===== src/rtl/seq_wb_sequencer.sv =====
// Writeback sequencer for a Y86-64 style core. One request is accepted at a
// time. Its E and M results are written through a single register-file write
// port over one or two cycles, and retirement is signalled with a one-cycle
// done pulse.
// Optional feature: define SEQ_WB_RETCNT_EN to add the 64-bit retired_cnt
// output, which counts done pulses.
module seq_wb_sequencer #(
    parameter int unsigned W = 64
) (
    input  logic         clk,
    input  logic         rst,
    input  logic         in_valid,
    output logic         in_ready,
    input  logic [3:0]   icode,
    input  logic [3:0]   rA,
    input  logic [3:0]   rB,
    input  logic         cnd,
    input  logic [W-1:0] valE,
    input  logic [W-1:0] valM,
    output logic         rf_we,
    output logic [3:0]   rf_addr,
    output logic [W-1:0] rf_data,
    output logic [3:0]   dstE,
    output logic [3:0]   dstM,
    output logic         done,
    output logic         halted,
`ifdef SEQ_WB_RETCNT_EN
    output logic         instr_err,
    output logic [63:0]  retired_cnt
`else
    output logic         instr_err
`endif
);

    localparam logic [3:0] RegNone = 4'hF;
    localparam logic [3:0] RegRsp  = 4'h4;

    typedef enum logic [2:0] {StIdle, StWrE, StWrM, StRet, StHalt} state_e;

    state_e         state_q;
    logic [W-1:0]   valm_q;
    logic [3:0]     e_dst;
    logic [3:0]     m_dst;

    // Decode destinations from the request inputs; only used on the accept edge.
    always_comb begin
        e_dst = RegNone;
        m_dst = RegNone;
        unique case (icode)
            4'h2:                   e_dst = cnd ? rB : RegNone;
            4'h3, 4'h6:             e_dst = rB;
            4'h8, 4'h9, 4'hA, 4'hB: e_dst = RegRsp;
            default:                e_dst = RegNone;
        endcase
        if (icode == 4'h5 || icode == 4'hB) begin
            m_dst = rA;
        end
    end

    // Sequencer FSM. All outputs are registered; done rides on the last write.
    always_ff @(posedge clk) begin
        if (rst) begin
            state_q   <= StIdle;
            valm_q    <= '0;
            in_ready  <= 1'b1;
            rf_we     <= 1'b0;
            rf_addr   <= 4'h0;
            rf_data   <= '0;
            dstE      <= RegNone;
            dstM      <= RegNone;
            done      <= 1'b0;
            halted    <= 1'b0;
            instr_err <= 1'b0;
        end else begin
            rf_we   <= 1'b0;
            rf_addr <= 4'h0;
            rf_data <= '0;
            done    <= 1'b0;
            unique case (state_q)
                StIdle: begin
                    if (in_valid) begin
                        in_ready <= 1'b0;
                        if (icode == 4'h0 || icode > 4'hB) begin
                            // Halt and illegal codes both stop until reset.
                            state_q   <= StHalt;
                            halted    <= 1'b1;
                            instr_err <= (icode > 4'hB);
                        end else begin
                            valm_q <= valM;
                            dstE   <= e_dst;
                            dstM   <= m_dst;
                            if (e_dst != RegNone) begin
                                state_q <= StWrE;
                                rf_we   <= 1'b1;
                                rf_addr <= e_dst;
                                rf_data <= valE;
                                done    <= (m_dst == RegNone);
                            end else if (m_dst != RegNone) begin
                                state_q <= StWrM;
                                rf_we   <= 1'b1;
                                rf_addr <= m_dst;
                                rf_data <= valM;
                                done    <= 1'b1;
                            end else begin
                                state_q <= StRet;
                                done    <= 1'b1;
                            end
                        end
                    end
                end
                StWrE: begin
                    if (dstM != RegNone) begin
                        // Second write goes last so valM wins when both target %rsp.
                        state_q <= StWrM;
                        rf_we   <= 1'b1;
                        rf_addr <= dstM;
                        rf_data <= valm_q;
                        done    <= 1'b1;
                    end else begin
                        state_q  <= StIdle;
                        in_ready <= 1'b1;
                        dstE     <= RegNone;
                        dstM     <= RegNone;
                    end
                end
                StWrM, StRet: begin
                    state_q  <= StIdle;
                    in_ready <= 1'b1;
                    dstE     <= RegNone;
                    dstM     <= RegNone;
                end
                StHalt: begin
                    state_q <= StHalt;
                end
                default: begin
                    state_q <= StIdle;
                end
            endcase
        end
    end

`ifdef SEQ_WB_RETCNT_EN
    // Count retirements; wraps naturally at all-ones.
    always_ff @(posedge clk) begin
        if (rst) begin
            retired_cnt <= 64'd0;
        end else if (done) begin
            retired_cnt <= retired_cnt + 64'd1;
        end
    end
`endif

endmodule


===== config.mk =====
export PLATFORM = ihp-sg13g2
export DESIGN_NAME = seq_wb_sequencer
export DESIGN_NICKNAME = d
export VERILOG_FILES = /design/src/rtl/seq_wb_sequencer.sv
export SDC_FILE = /design/constraint.sdc
export NUM_CORES = 1
export LEC_CHECK = 0
export BUFFER_PORTS_ARGS = -buffer_cell sg13g2_buf_1
export CAP_MARGIN = 20
export CORE_ASPECT_RATIO = 1.4
export CORE_UTILIZATION = 34
export CTS_CLUSTER_DIAMETER = 120
export DETAILED_ROUTE_END_ITERATION = 10
export MAX_ROUTING_LAYER = Metal4
export PLACE_DENSITY = 0.68
export SYNTH_ARGS = -nofsm -noshare
export SYNTH_HDL_FRONTEND = slang
export SYNTH_SLANG_ARGS = --single-unit

===== constraint.sdc =====
create_clock -name clk -period 1.5 [get_ports clk]
set_input_delay 0.075 -clock clk [delete_from_list [all_inputs] [get_ports clk]]
set_output_delay 0.075 -clock clk [all_outputs]
set_load 0.01 [all_outputs]

==> impl_metrics.env, run 1 <==
export IMPL_synth_top_area_share_pct=54.7
export IMPL_finalNonFillerCells=1349
export IMPL_die_area_mm2=0.0542
export IMPL_synth_main_ff_cell="dfrbpq_1"
export IMPL_synth_common_cells="dfrbpq_1 (148), nand2_1 (137), a221oi_1 (129)"
export IMPL_max_freq_ghz=0.721
export IMPL_numCtsBuffers=49
export IMPL_rsz0062_at_grt="false"
export IMPL_clock_latency_ns=0.37
export IMPL_synth_area_top_cells="dfrbpq_1 (55%), a221oi_1 (14%), nand2_1 (7.5%)"
export IMPL_finalCritPeriodShare_pct=92.5
export IMPL_grtUsagemetal3_pct=11.8
export IMPL_leakagePower_nw=1300
export IMPL_fin_skew_ns=0.00642
export IMPL_drive_above_1_share_pct=6.82
export IMPL_clk_pin_slew_worst_paths_ns=0.03
export IMPL_max_stage_delay_ns=0.24
export IMPL_fin_util_pct=51.9
export IMPL_end_kind="register"
export IMPL_syn_area_mm2=0.0132
export IMPL_hold_class="input port to register"
export IMPL_final_area_mm2=0.0199
export IMPL_placed_cells=1150
export IMPL_use_metal4_pct=0.802
export IMPL_clock_power_share_pct=39.4
export IMPL_hold_viol_final=0
export IMPL_grt_max_degree=17
export IMPL_htreeDepth=5
export IMPL_antenna_cells=0
export IMPL_drt_total_wl_um=35800
export IMPL_ys_ff_latch=148
export IMPL_ir_drop_mv=7.60
export IMPL_power_frac_comb_pct=11.2
export IMPL_rows=61
export IMPL_die_y_um=269
export IMPL_slew_viol_final=0
export IMPL_vias_per_cell=5.70
export IMPL_setup_tns_ns=0
export IMPL_cts_root_buf="buf_8"
export IMPL_syn_mean_instance_area_um2=18.1
export IMPL_syn_to_final_growth_pct=50.4
export IMPL_start_util_pct=34.5
export IMPL_p_seq_share_pct=49.4
export IMPL_grtUsagemetal2_pct=23.8
export IMPL_grt_use_total_pct=12.1
export IMPL_critPathKind="register to register"
export IMPL_synth_area_leader_cell="dfrbpq_1"
export IMPL_cp_data_arrival_time_ns=1.61
export IMPL_drv_fanout=1
export IMPL_crit_chain="nor3_2, nand3_1, nor2_2, buf_4, buf_2, a221oi_1, nor3_1"
export IMPL_setup_viol=0
export IMPL_nWellTaps=0
export IMPL_worstPathMaxFanout=8
export IMPL_yosysMostFrequentCell="dfrbpq_1"
export IMPL_nets=1483
export IMPL_power_density_mw_per_mm2=587
export IMPL_status="finished, violations left"
export IMPL_antenna_found_initial=0
export IMPL_switching_share_pct=18.9
export IMPL_die_x_um=202
export IMPL_min_period_ns=1.39
export IMPL_p_int_mw=9.47
export IMPL_grt_pass1_vias=7883
export IMPL_overflow=0
export IMPL_max_cap_viol_count=0
export IMPL_place_congestion=0.654
export IMPL_synth_cell_types=27
export IMPL_netlist_instances=732
export IMPL_dr_total_vias=7687
export IMPL_total_power_mw=11.7
export IMPL_dp_hpwl_um=27000
export IMPL_clkSinkCount=148
export IMPL_gr_max_usage_layer="Metal2"
export IMPL_violations="fanout limit"
export IMPL_worstMarginPinSlew_ns=0.283
export IMPL_drc=0
export IMPL_placed_cell_area_mm2=0.0161
export IMPL_max_slew_margin_pct=88.7
export IMPL_synth_warning_count=1
export IMPL_firstDrtPassIters=4
export IMPL_cts_buffer_depth=3
export IMPL_crit_path_start_kind="register"
export IMPL_ys_seq_area_share_pct=54.7
export IMPL_io_buffers=224
export IMPL_wl_per_cell_um=26.5
export IMPL_grt_pass1_wl_um=54500
export IMPL_switching_power_mw=2.21
export IMPL_cts_tree="done"
export IMPL_core_area_mm2=0.0384
export IMPL_num_io_pins=225
export IMPL_crit_required_ns=1.72
export IMPL_ant_nets=0
export IMPL_critPathSlowestCell="dfrbpq_1"
export IMPL_drt_initial_drc_count=526
## sequential cells by signal, indices dropped and copies added, names as in the netlist
signal     cells
valm_q        64
rf_addr        4
dstE           4
halted         1
state_q        3
rf_we          1
dstM           4
in_ready       1
rf_data       64
instr_err      1
done           1
## kinds of logic after synthesis
group                  Yosys count  share of synthesized area, %
buffers and inverters           91                          7.83
other                            1                        0.0548
flip-flops                     148                          54.7
AO/OA/AOI/OAI                  224                          20.8
AND/OR/NAND/NOR                268                          16.6
## power groups by stage
stage	logic (mW)	registers, mW	clock network (mW)
3_5_place_dp	1.06	5.82	0
5_1_grt	1.45	5.80	4.85
6_report	1.31	5.78	4.60
3_3_place_gp	1.05	5.81	0
2_1_floorplan	0.651	5.83	0
4_1_cts	1.29	5.78	4.66
## through the flow
| stage | setup WS, ns | hold slack [ns] |
|---|---|---|
| finish | 0.113 | 0.0686 |
| global route | 0.00370 | 0.0466 |
| CTS | 0.0490 | 0.0375 |
| detailed placement | -0.0258 | 0.264 |
| global placement | 0.0640 | 0.260 |
| floorplan | 0.372 | 0.181 |
## worst paths after layout
check	from	to	slack, ns	depth (start not counted)
worst max-delay path	state_q[2]$_SDFFE_PP0P_	rf_data[0]$_SDFF_PP0_	0.11	7
worst max register to register	state_q[2]$_SDFFE_PP0P_	rf_data[0]$_SDFF_PP0_	0.11	7
worst min-delay path	rB[1]	dstE[1]$_SDFFE_PP1P_	0.07	5
worst min register to register	halted$_SDFFE_PP0P_	halted$_SDFFE_PP0P_	0.29	2
## critical path: cells and delay by family (launching register included)
family / cells / cell delay (ns)
simple gates: 4 / 0.57
flops: 1 / 0.24
buf+inv: 2 / 0.30
compound gates: 1 / 0.12
## layer usage
layer,routed length [um],vias to the layer above
Metal5,0,-
Metal4,1760,0
Metal3,13800,276
Metal2,20200,3463
Metal1,-,3948
## final cells by class
class | instances | area, um^2
multi-input combinational | 492 | 4960
sequential | 148 | 7250
clock inverter | 12 | 65.3
fill | 2146 | 18500
inverter | 6 | 32.7
tie | 148 | 1070
clock buffer | 49 | 1500
timing repair buffer | 494 | 5040
## cells in the final DEF (no fill, tap or decap)
cell type	Yosys	layout
and2_2	0	1
nand3b_1	2	2
a221oi_1	129	129
buf_1	35	323
dlygate4sd3_1	0	134
nand2_2	1	1
nand4_1	5	5
nor2_1	17	16
or4_1	2	2
nor3_2	1	1
buf_8	16	42
dfrbpq_1	148	148
a21oi_1	77	77
tiehi	1	148
nand2b_1	6	6
buf_16	0	16
inv_1	6	18
nand3_1	7	7
or2_1	2	2
a22oi_1	1	1
and2_1	7	6
nand2_1	137	137
nor2b_1	1	1
nor3_1	76	76
buf_2	22	21
nor2_2	0	1
nor4_1	4	4
a21o_1	3	3
a21oi_2	2	2
o21ai_1	12	12
buf_4	12	7
## timing repair
action / in CTS / in global routing
cloned: 0 / 0
hold buffers: 134 / 0
resized for setup: 1 / 13
pin swaps: 0 / 2
setup buffers: 0 / 4
setup endpoints to repair: 1 / 61
endpoints found under the hold margin: 136 / 0
(Power assumes the default switching activity.)
==> inputs of run 2 (changes only) <==
Settings changed: ABC_AREA set to 1.
==> run 2 against run 1 <==
Effect of this change: the flow still finishes with violations (fanout limit); via count down 0.14%; count of clock-buffer cells in the layout unchanged; non-clock buffer count down 13; utilization up 1.4 points; maximum frequency up 4.6%; first-iteration DRC count down 24%; sequential share of layout area down 1.0 points; synthesized area up 0.66%; total power up 2.7%; critical endpoint is now rf_data[4]$_SDFF_PP0_; largest cell class unchanged.
==> impl_metrics.env, run 2 <==
export IMPL_status="finished, violations left"
export IMPL_violations="fanout limit"
export IMPL_ir_drop_mv=11.7
export IMPL_dr_total_vias=7676
export IMPL_crit_chain="nor2_1, inv_1, nor2_1, inv_1, nor2b_2, nor2b_2, buf_4, buf_1, nand2_1, a21oi_1"
export IMPL_dp_hpwl_um=25200
export IMPL_clkSinkCount=148
export IMPL_p_seq_share_pct=48.9
export IMPL_place_congestion=0.679
export IMPL_syn_area_mm2=0.0133
export IMPL_clk_pin_slew_worst_paths_ns=0.03
export IMPL_layout_common_cells="buf_1 (303), nand2_1 (225), inv_1 (158)"
export IMPL_use_metal4_pct=0.481
export IMPL_synth_main_ff_cell="dfrbpq_1"
export IMPL_fin_util_pct=53.2
export IMPL_overflow=0
export IMPL_core_area_mm2=0.0385
export IMPL_setup_viol=0
export IMPL_syn_to_final_growth_pct=53.8
export IMPL_io_buffers=224
export IMPL_synth_area_top_cells="dfrbpq_1 (54%), nand2_1 (12%), o21ai_1 (9.7%)"
export IMPL_drt_initial_drc_count=402
export IMPL_grt_use_total_pct=11.3
export IMPL_num_io_pins=225
export IMPL_grtUsagemetal2_pct=22.1
export IMPL_fin_skew_ns=0.00589
export IMPL_synth_area_leader_cell="dfrbpq_1"
export IMPL_drt_total_wl_um=33200
export IMPL_htreeDepth=5
export IMPL_worst_slack_ns=0.174
export IMPL_crit_required_ns=1.73
export IMPL_nets=1681
export IMPL_grt_pass1_vias=7770
export IMPL_rows=61
export IMPL_cp_top_family="simple AND/OR/NAND/NOR gates"
export IMPL_p_int_mw=9.67
export IMPL_ys_ff_latch=148
export IMPL_ys_seq_area_share_pct=54.4
export IMPL_finalCritPeriodShare_pct=88.4
export IMPL_firstDrtPassIters=4
export IMPL_wl_per_cell_um=21.4
export IMPL_leakagePower_nw=1270
export IMPL_max_slew_margin_pct=87.2
export IMPL_nWellTaps=0
export IMPL_drive_above_1_share_pct=7.24
export IMPL_clock_latency_ns=0.37
export IMPL_setup_tns_ns=0
export IMPL_final_common_cell="buf_1"
export IMPL_cp_data_arrival_time_ns=1.56
export IMPL_switching_power_mw=2.33
export IMPL_power_frac_comb_pct=12.8
export IMPL_hold_viol_final=0
export IMPL_antenna_found_initial=0
export IMPL_max_stage_delay_ns=0.21
export IMPL_ant_nets=0
export IMPL_grtUsagemetal3_pct=11.4
export IMPL_place_ws_ns=0.0176
export IMPL_numCtsBuffers=49
export IMPL_critPathSlowestCell="nor2b_2"
export IMPL_cts_buffer_depth=3
export IMPL_syn_mean_instance_area_um2=14.5
export IMPL_multi_input_area_mm2=0.00470
export IMPL_power_density_mw_per_mm2=585
export IMPL_end_kind="register"
export IMPL_n_fill_cell=2197
export IMPL_drv_fanout=1
export IMPL_worstMarginPinSlew_ns=0.320
export IMPL_die_x_um=202
export IMPL_antenna_cells=0
export IMPL_slew_viol_final=0
export IMPL_min_period_ns=1.33
export IMPL_netlist_instances=917
export IMPL_crit_path_start_kind="register"
export IMPL_fin_hold_ws_ns=0.0221
export IMPL_start_util_pct=34.6
export IMPL_cts_tree="done"
export IMPL_reg_top3="rf_data x64, valm_q x64"
export IMPL_gr_max_usage_layer="Metal2"
export IMPL_switching_share_pct=19.4
export IMPL_vias_per_cell=4.96
export IMPL_worst_path_buf_inv=4
export IMPL_die_y_um=269
export IMPL_synth_common_cells="nand2_1 (226), dfrbpq_1 (148), inv_1 (146)"
export IMPL_grt_max_degree=17
export IMPL_yosysMostFrequentCell="nand2_1"
export IMPL_die_area_mm2=0.0545
export IMPL_hold_class="input port to register"
export IMPL_max_cap_viol_count=0
export IMPL_synth_cell_types=24
export IMPL_synth_warning_count=1
export IMPL_worstPathMaxFanout=8
export IMPL_max_freq_ghz=0.754
export IMPL_synth_top_area_share_pct=54.4
export IMPL_grt_pass1_wl_um=51500
export IMPL_regArea_mm2=0.00725
export IMPL_drc=0
export IMPL_critPathKind="register to register"
export IMPL_cts_root_buf="buf_8"
export IMPL_clock_power_share_pct=38.3
-- run 2: power by group through the flow --
stage                     combinational [mW]  sequential (mW)  clock [mW]
final                                   1.53             5.87        4.60
after global routing                    1.71             5.89        4.87
after CTS                               1.52             5.87        4.66
after detailed placement                1.31             5.91           0
after global placement                  1.29             5.91           0
after floorplan                        0.701             5.92           0
-- run 2: kinds of logic (layout without fill, tap and decap cells) --
| family | after synthesis | in the layout | share of synthesized area, % |
|---|---|---|---|
| AO/OA/AOI/OAI | 284 | 284 | 19.4 |
| other | 1 | 148 | 0.0544 |
| buffers and inverters | 207 | 690 | 10.3 |
| flip-flops | 148 | 148 | 54.4 |
| AND/OR/NAND/NOR | 277 | 277 | 15.8 |
-- run 2: path summary, 6_finish.rpt --
path,start,endpoint,slack [ns],cells after the start
setup reg to reg,state_q[1]$_SDFFE_PP0P_,rf_data[4]$_SDFF_PP0_,0.17,10
setup / recovery,state_q[1]$_SDFFE_PP0P_,rf_data[4]$_SDFF_PP0_,0.17,10
hold reg to reg,valm_q[30]$_SDFFE_PP0P_,valm_q[30]$_SDFFE_PP0P_,0.28,2
hold / removal,valE[0],rf_data[0]$_SDFF_PP0_,0.02,5
-- run 2: layout make-up --
class | count | share of cell area (%)
clock buffers | 49 | 7.34
clock inverters | 12 | 0.319
inverters | 148 | 3.95
multi-input cells | 561 | 22.9
flip-flops and latches | 148 | 35.4
tie cells | 148 | 5.24
repair buffers | 481 | 24.9
-- run 2: per-stage QoR --
step | instance area, um^2 | std cells | power, mW
5_1_grt | 20500 | 1547 | 12.5
6_report | 20500 | 1547 | 12.0
3_5_place_dp | 16800 | 1354 | 7.22
4_1_cts | 20500 | 1544 | 12.1
3_3_place_gp | 16800 | 1354 | 7.19
2_1_floorplan | 14400 | 1064 | 6.62
-- run 2: what timing repair did --
item | in CTS | in global routing
gates resized for setup | 0 | 1
hold buffers | 129 | 0
endpoints found under the setup margin | 0 | 5
hold endpoints to repair | 132 | 0
setup buffers | 0 | 3
-- run 2: worst register-to-register path: cells and delay by family (launching register included) --
family,cells,stage delay (ns)
and+or+nand+nor,5,0.49
DFF,1,0.18
AOI/OAI and AO/OA,1,0.09
buffers and inverters,4,0.43
-- run 2: routing by layer --
layer   wire length (um)  vias to the layer above
Metal1                 -                     4129
Metal2             18500                     3344
Metal3             13100                      203
Metal4              1550                        0
Metal5                 0                        -
==> inputs of run 3 (changes only) <==
Settings changed: HOLD_SLACK_MARGIN set to 0.05.
==> run 3 against run 2 <==
Effect of this change: non-clock buffer count grew 4; sequential power barely moved; utilization grew 0.20 points; critical path depth is 1 higher; sequential cell count is the same; global-route usage is 0.26 points higher; highest routed layer unchanged; final area increased by 0.38%; via count up 0.42%; the run still ends with fanout limit unresolved; sequential share of layout area shrank 0.13 points; critical path type unchanged.
==> impl_metrics.env, run 3 (synthesized netlist as in run 2, its figures left out) <==
export IMPL_ant_nets=0
export IMPL_cp_data_arrival_time_ns=1.56
export IMPL_drive_above_1_share_pct=7.35
export IMPL_die_area_mm2=0.0545
export IMPL_io_buffers=224
export IMPL_drt_total_wl_um=33900
export IMPL_overflow=0
export IMPL_nWellTaps=0
export IMPL_setup_viol=0
export IMPL_die_y_um=269
export IMPL_power_density_mw_per_mm2=584
export IMPL_gr_max_usage_layer="Metal2"
export IMPL_crit_required_ns=1.74
export IMPL_firstDrtPassIters=4
export IMPL_rsz0062_at_grt="false"
export IMPL_cts_tree="done"
export IMPL_r2r_start="state_q[1]$_SDFFE_PP0P_"
export IMPL_dp_hpwl_um=25200
export IMPL_drt_initial_drc_count=394
export IMPL_cts_buffer_depth=3
export IMPL_grtUsagemetal2_pct=22.6
export IMPL_hold_path_depth=5
export IMPL_antenna_found_initial=0
export IMPL_numCtsBuffers=49
export IMPL_layout_common_cells="buf_1 (301), nand2_1 (225), inv_1 (157)"
export IMPL_hold_viol_final=0
export IMPL_worstPathMaxFanout=8
export IMPL_grt_use_total_pct=11.6
export IMPL_hp_start="icode[1]"
export IMPL_htreeDepth=5
export IMPL_r2r_slack_ns=0.18
export IMPL_drv_fanout=1
export IMPL_syn_to_final_growth_pct=54.4
export IMPL_status="finished, violations left"
export IMPL_grtUsagemetal3_pct=11.5
export IMPL_finalNonFillerCells=1551
export IMPL_critPathKind="register to register"
export IMPL_cts_root_buf="buf_8"
export IMPL_setup_tns_ns=0
export IMPL_core_area_mm2=0.0385
export IMPL_grt_pass1_wl_um=52500
export IMPL_drc=0
export IMPL_leakagePower_nw=1260
export IMPL_grt_max_degree=17
export IMPL_dr_total_vias=7708
export IMPL_final_area_mm2=0.0206
export IMPL_max_freq_ghz=0.755
export IMPL_die_x_um=202
export IMPL_fin_skew_ns=0.00589
export IMPL_grt_pass1_vias=7834
export IMPL_wl_per_cell_um=21.9
export IMPL_placed_cell_area_mm2=0.0168
export IMPL_use_metal4_pct=0.783
export IMPL_num_io_pins=225
export IMPL_rr_worst_depth=11
export IMPL_start_util_pct=34.6
export IMPL_r2r_end="rf_data[35]$_SDFF_PP0_"
export IMPL_crit_path_start_kind="register"
export IMPL_reg_top3="rf_data x64, valm_q x64"
export IMPL_ir_drop_mv=11.7
export IMPL_fin_util_pct=53.4
export IMPL_finalCritPeriodShare_pct=88.2
export IMPL_hold_class="input port to register"
export IMPL_vias_per_cell=4.97
export IMPL_rows=61
export IMPL_min_period_ns=1.32
export IMPL_max_slew_margin_pct=87.2
export IMPL_violations="fanout limit"
export IMPL_placed_cells=1354
export IMPL_end_kind="register"
export IMPL_antenna_cells=0
export IMPL_worstMarginPinSlew_ns=0.320
export IMPL_clkSinkCount=148
export IMPL_clk_pin_slew_worst_paths_ns=0.03
export IMPL_final_common_cell="buf_1"
export IMPL_max_cap_viol_count=0
export IMPL_clock_latency_ns=0.37
export IMPL_place_congestion=0.679
export IMPL_min_to="state_q[0]$_SDFFE_PP0P_"
export IMPL_slew_viol_final=0
export IMPL_nets=1685
-- run 3: what timing repair did --
action                                  in CTS  in global routing
resized for setup                            0                  2
endpoints found under the setup margin       0                  6
setup buffers                                0                  2
hold endpoints to repair                   137                  0
hold buffers                               134                  0
-- run 3: worst max path at each step --
stage | startpoint | to | cells past startpoint
floorplan | state_q[1]$_SDFFE_PP0P_ | rf_data[10]$_SDFF_PP0_ | 10
global placement | icode[1] | rf_data[11]$_SDFF_PP0_ | 15
detailed placement | icode[1] | rf_data[13]$_SDFF_PP0_ | 13
CTS | state_q[1]$_SDFFE_PP0P_ | valm_q[27]$_SDFFE_PP0P_ | 12
global route | state_q[1]$_SDFFE_PP0P_ | rf_data[35]$_SDFF_PP0_ | 11
finish | state_q[1]$_SDFFE_PP0P_ | rf_data[35]$_SDFF_PP0_ | 11
-- run 3: power breakdown --
group / internal (mW) / switching, mW
Clock: 3.18 / 1.43
Sequential: 5.77 / 0.0952
Combinational: 0.717 / 0.827
-- run 3: area by class of cell --
cell class,instances,area [um^2]
flip-flops and latches,148,7250
clock inverters,12,65.3
clock buffers,49,1500
fillers,2191,17900
inverters,148,811
repair buffers,485,5170
tie cells,148,1070
multi-input cells,561,4700
-- run 3: worst max-delay path, cell delays in order, from the launching register on --
cell      delay (ns)
dfrbpq_1        0.18
nor2_1          0.08
inv_1           0.05
nor2_1          0.07
inv_1           0.06
nor2b_2         0.06
nor2b_2         0.16
buf_2           0.13
buf_4           0.13
buf_8           0.09
nand2_1         0.08
a21oi_1         0.09
-- run 3: through the flow --
step / hold slack, ns / power [mW] / setup WS, ns
5_1_grt: 0.0999 / 12.5 / 0.0197
3_3_place_gp: 0.225 / 7.19 / 0.0658
2_1_floorplan: 0.128 / 6.62 / 0.353
3_5_place_dp: 0.223 / 7.22 / 0.0176
4_1_cts: 0.0769 / 12.1 / 0.148
6_report: 0.104 / 12.0 / 0.176
-- run 3: per-layer routing --
layer | up-vias | wire length [um]
Metal5 | - | 0
Metal4 | 0 | 1880
Metal2 | 3352 | 18800
Metal3 | 219 | 13200
Metal1 | 4137 | -
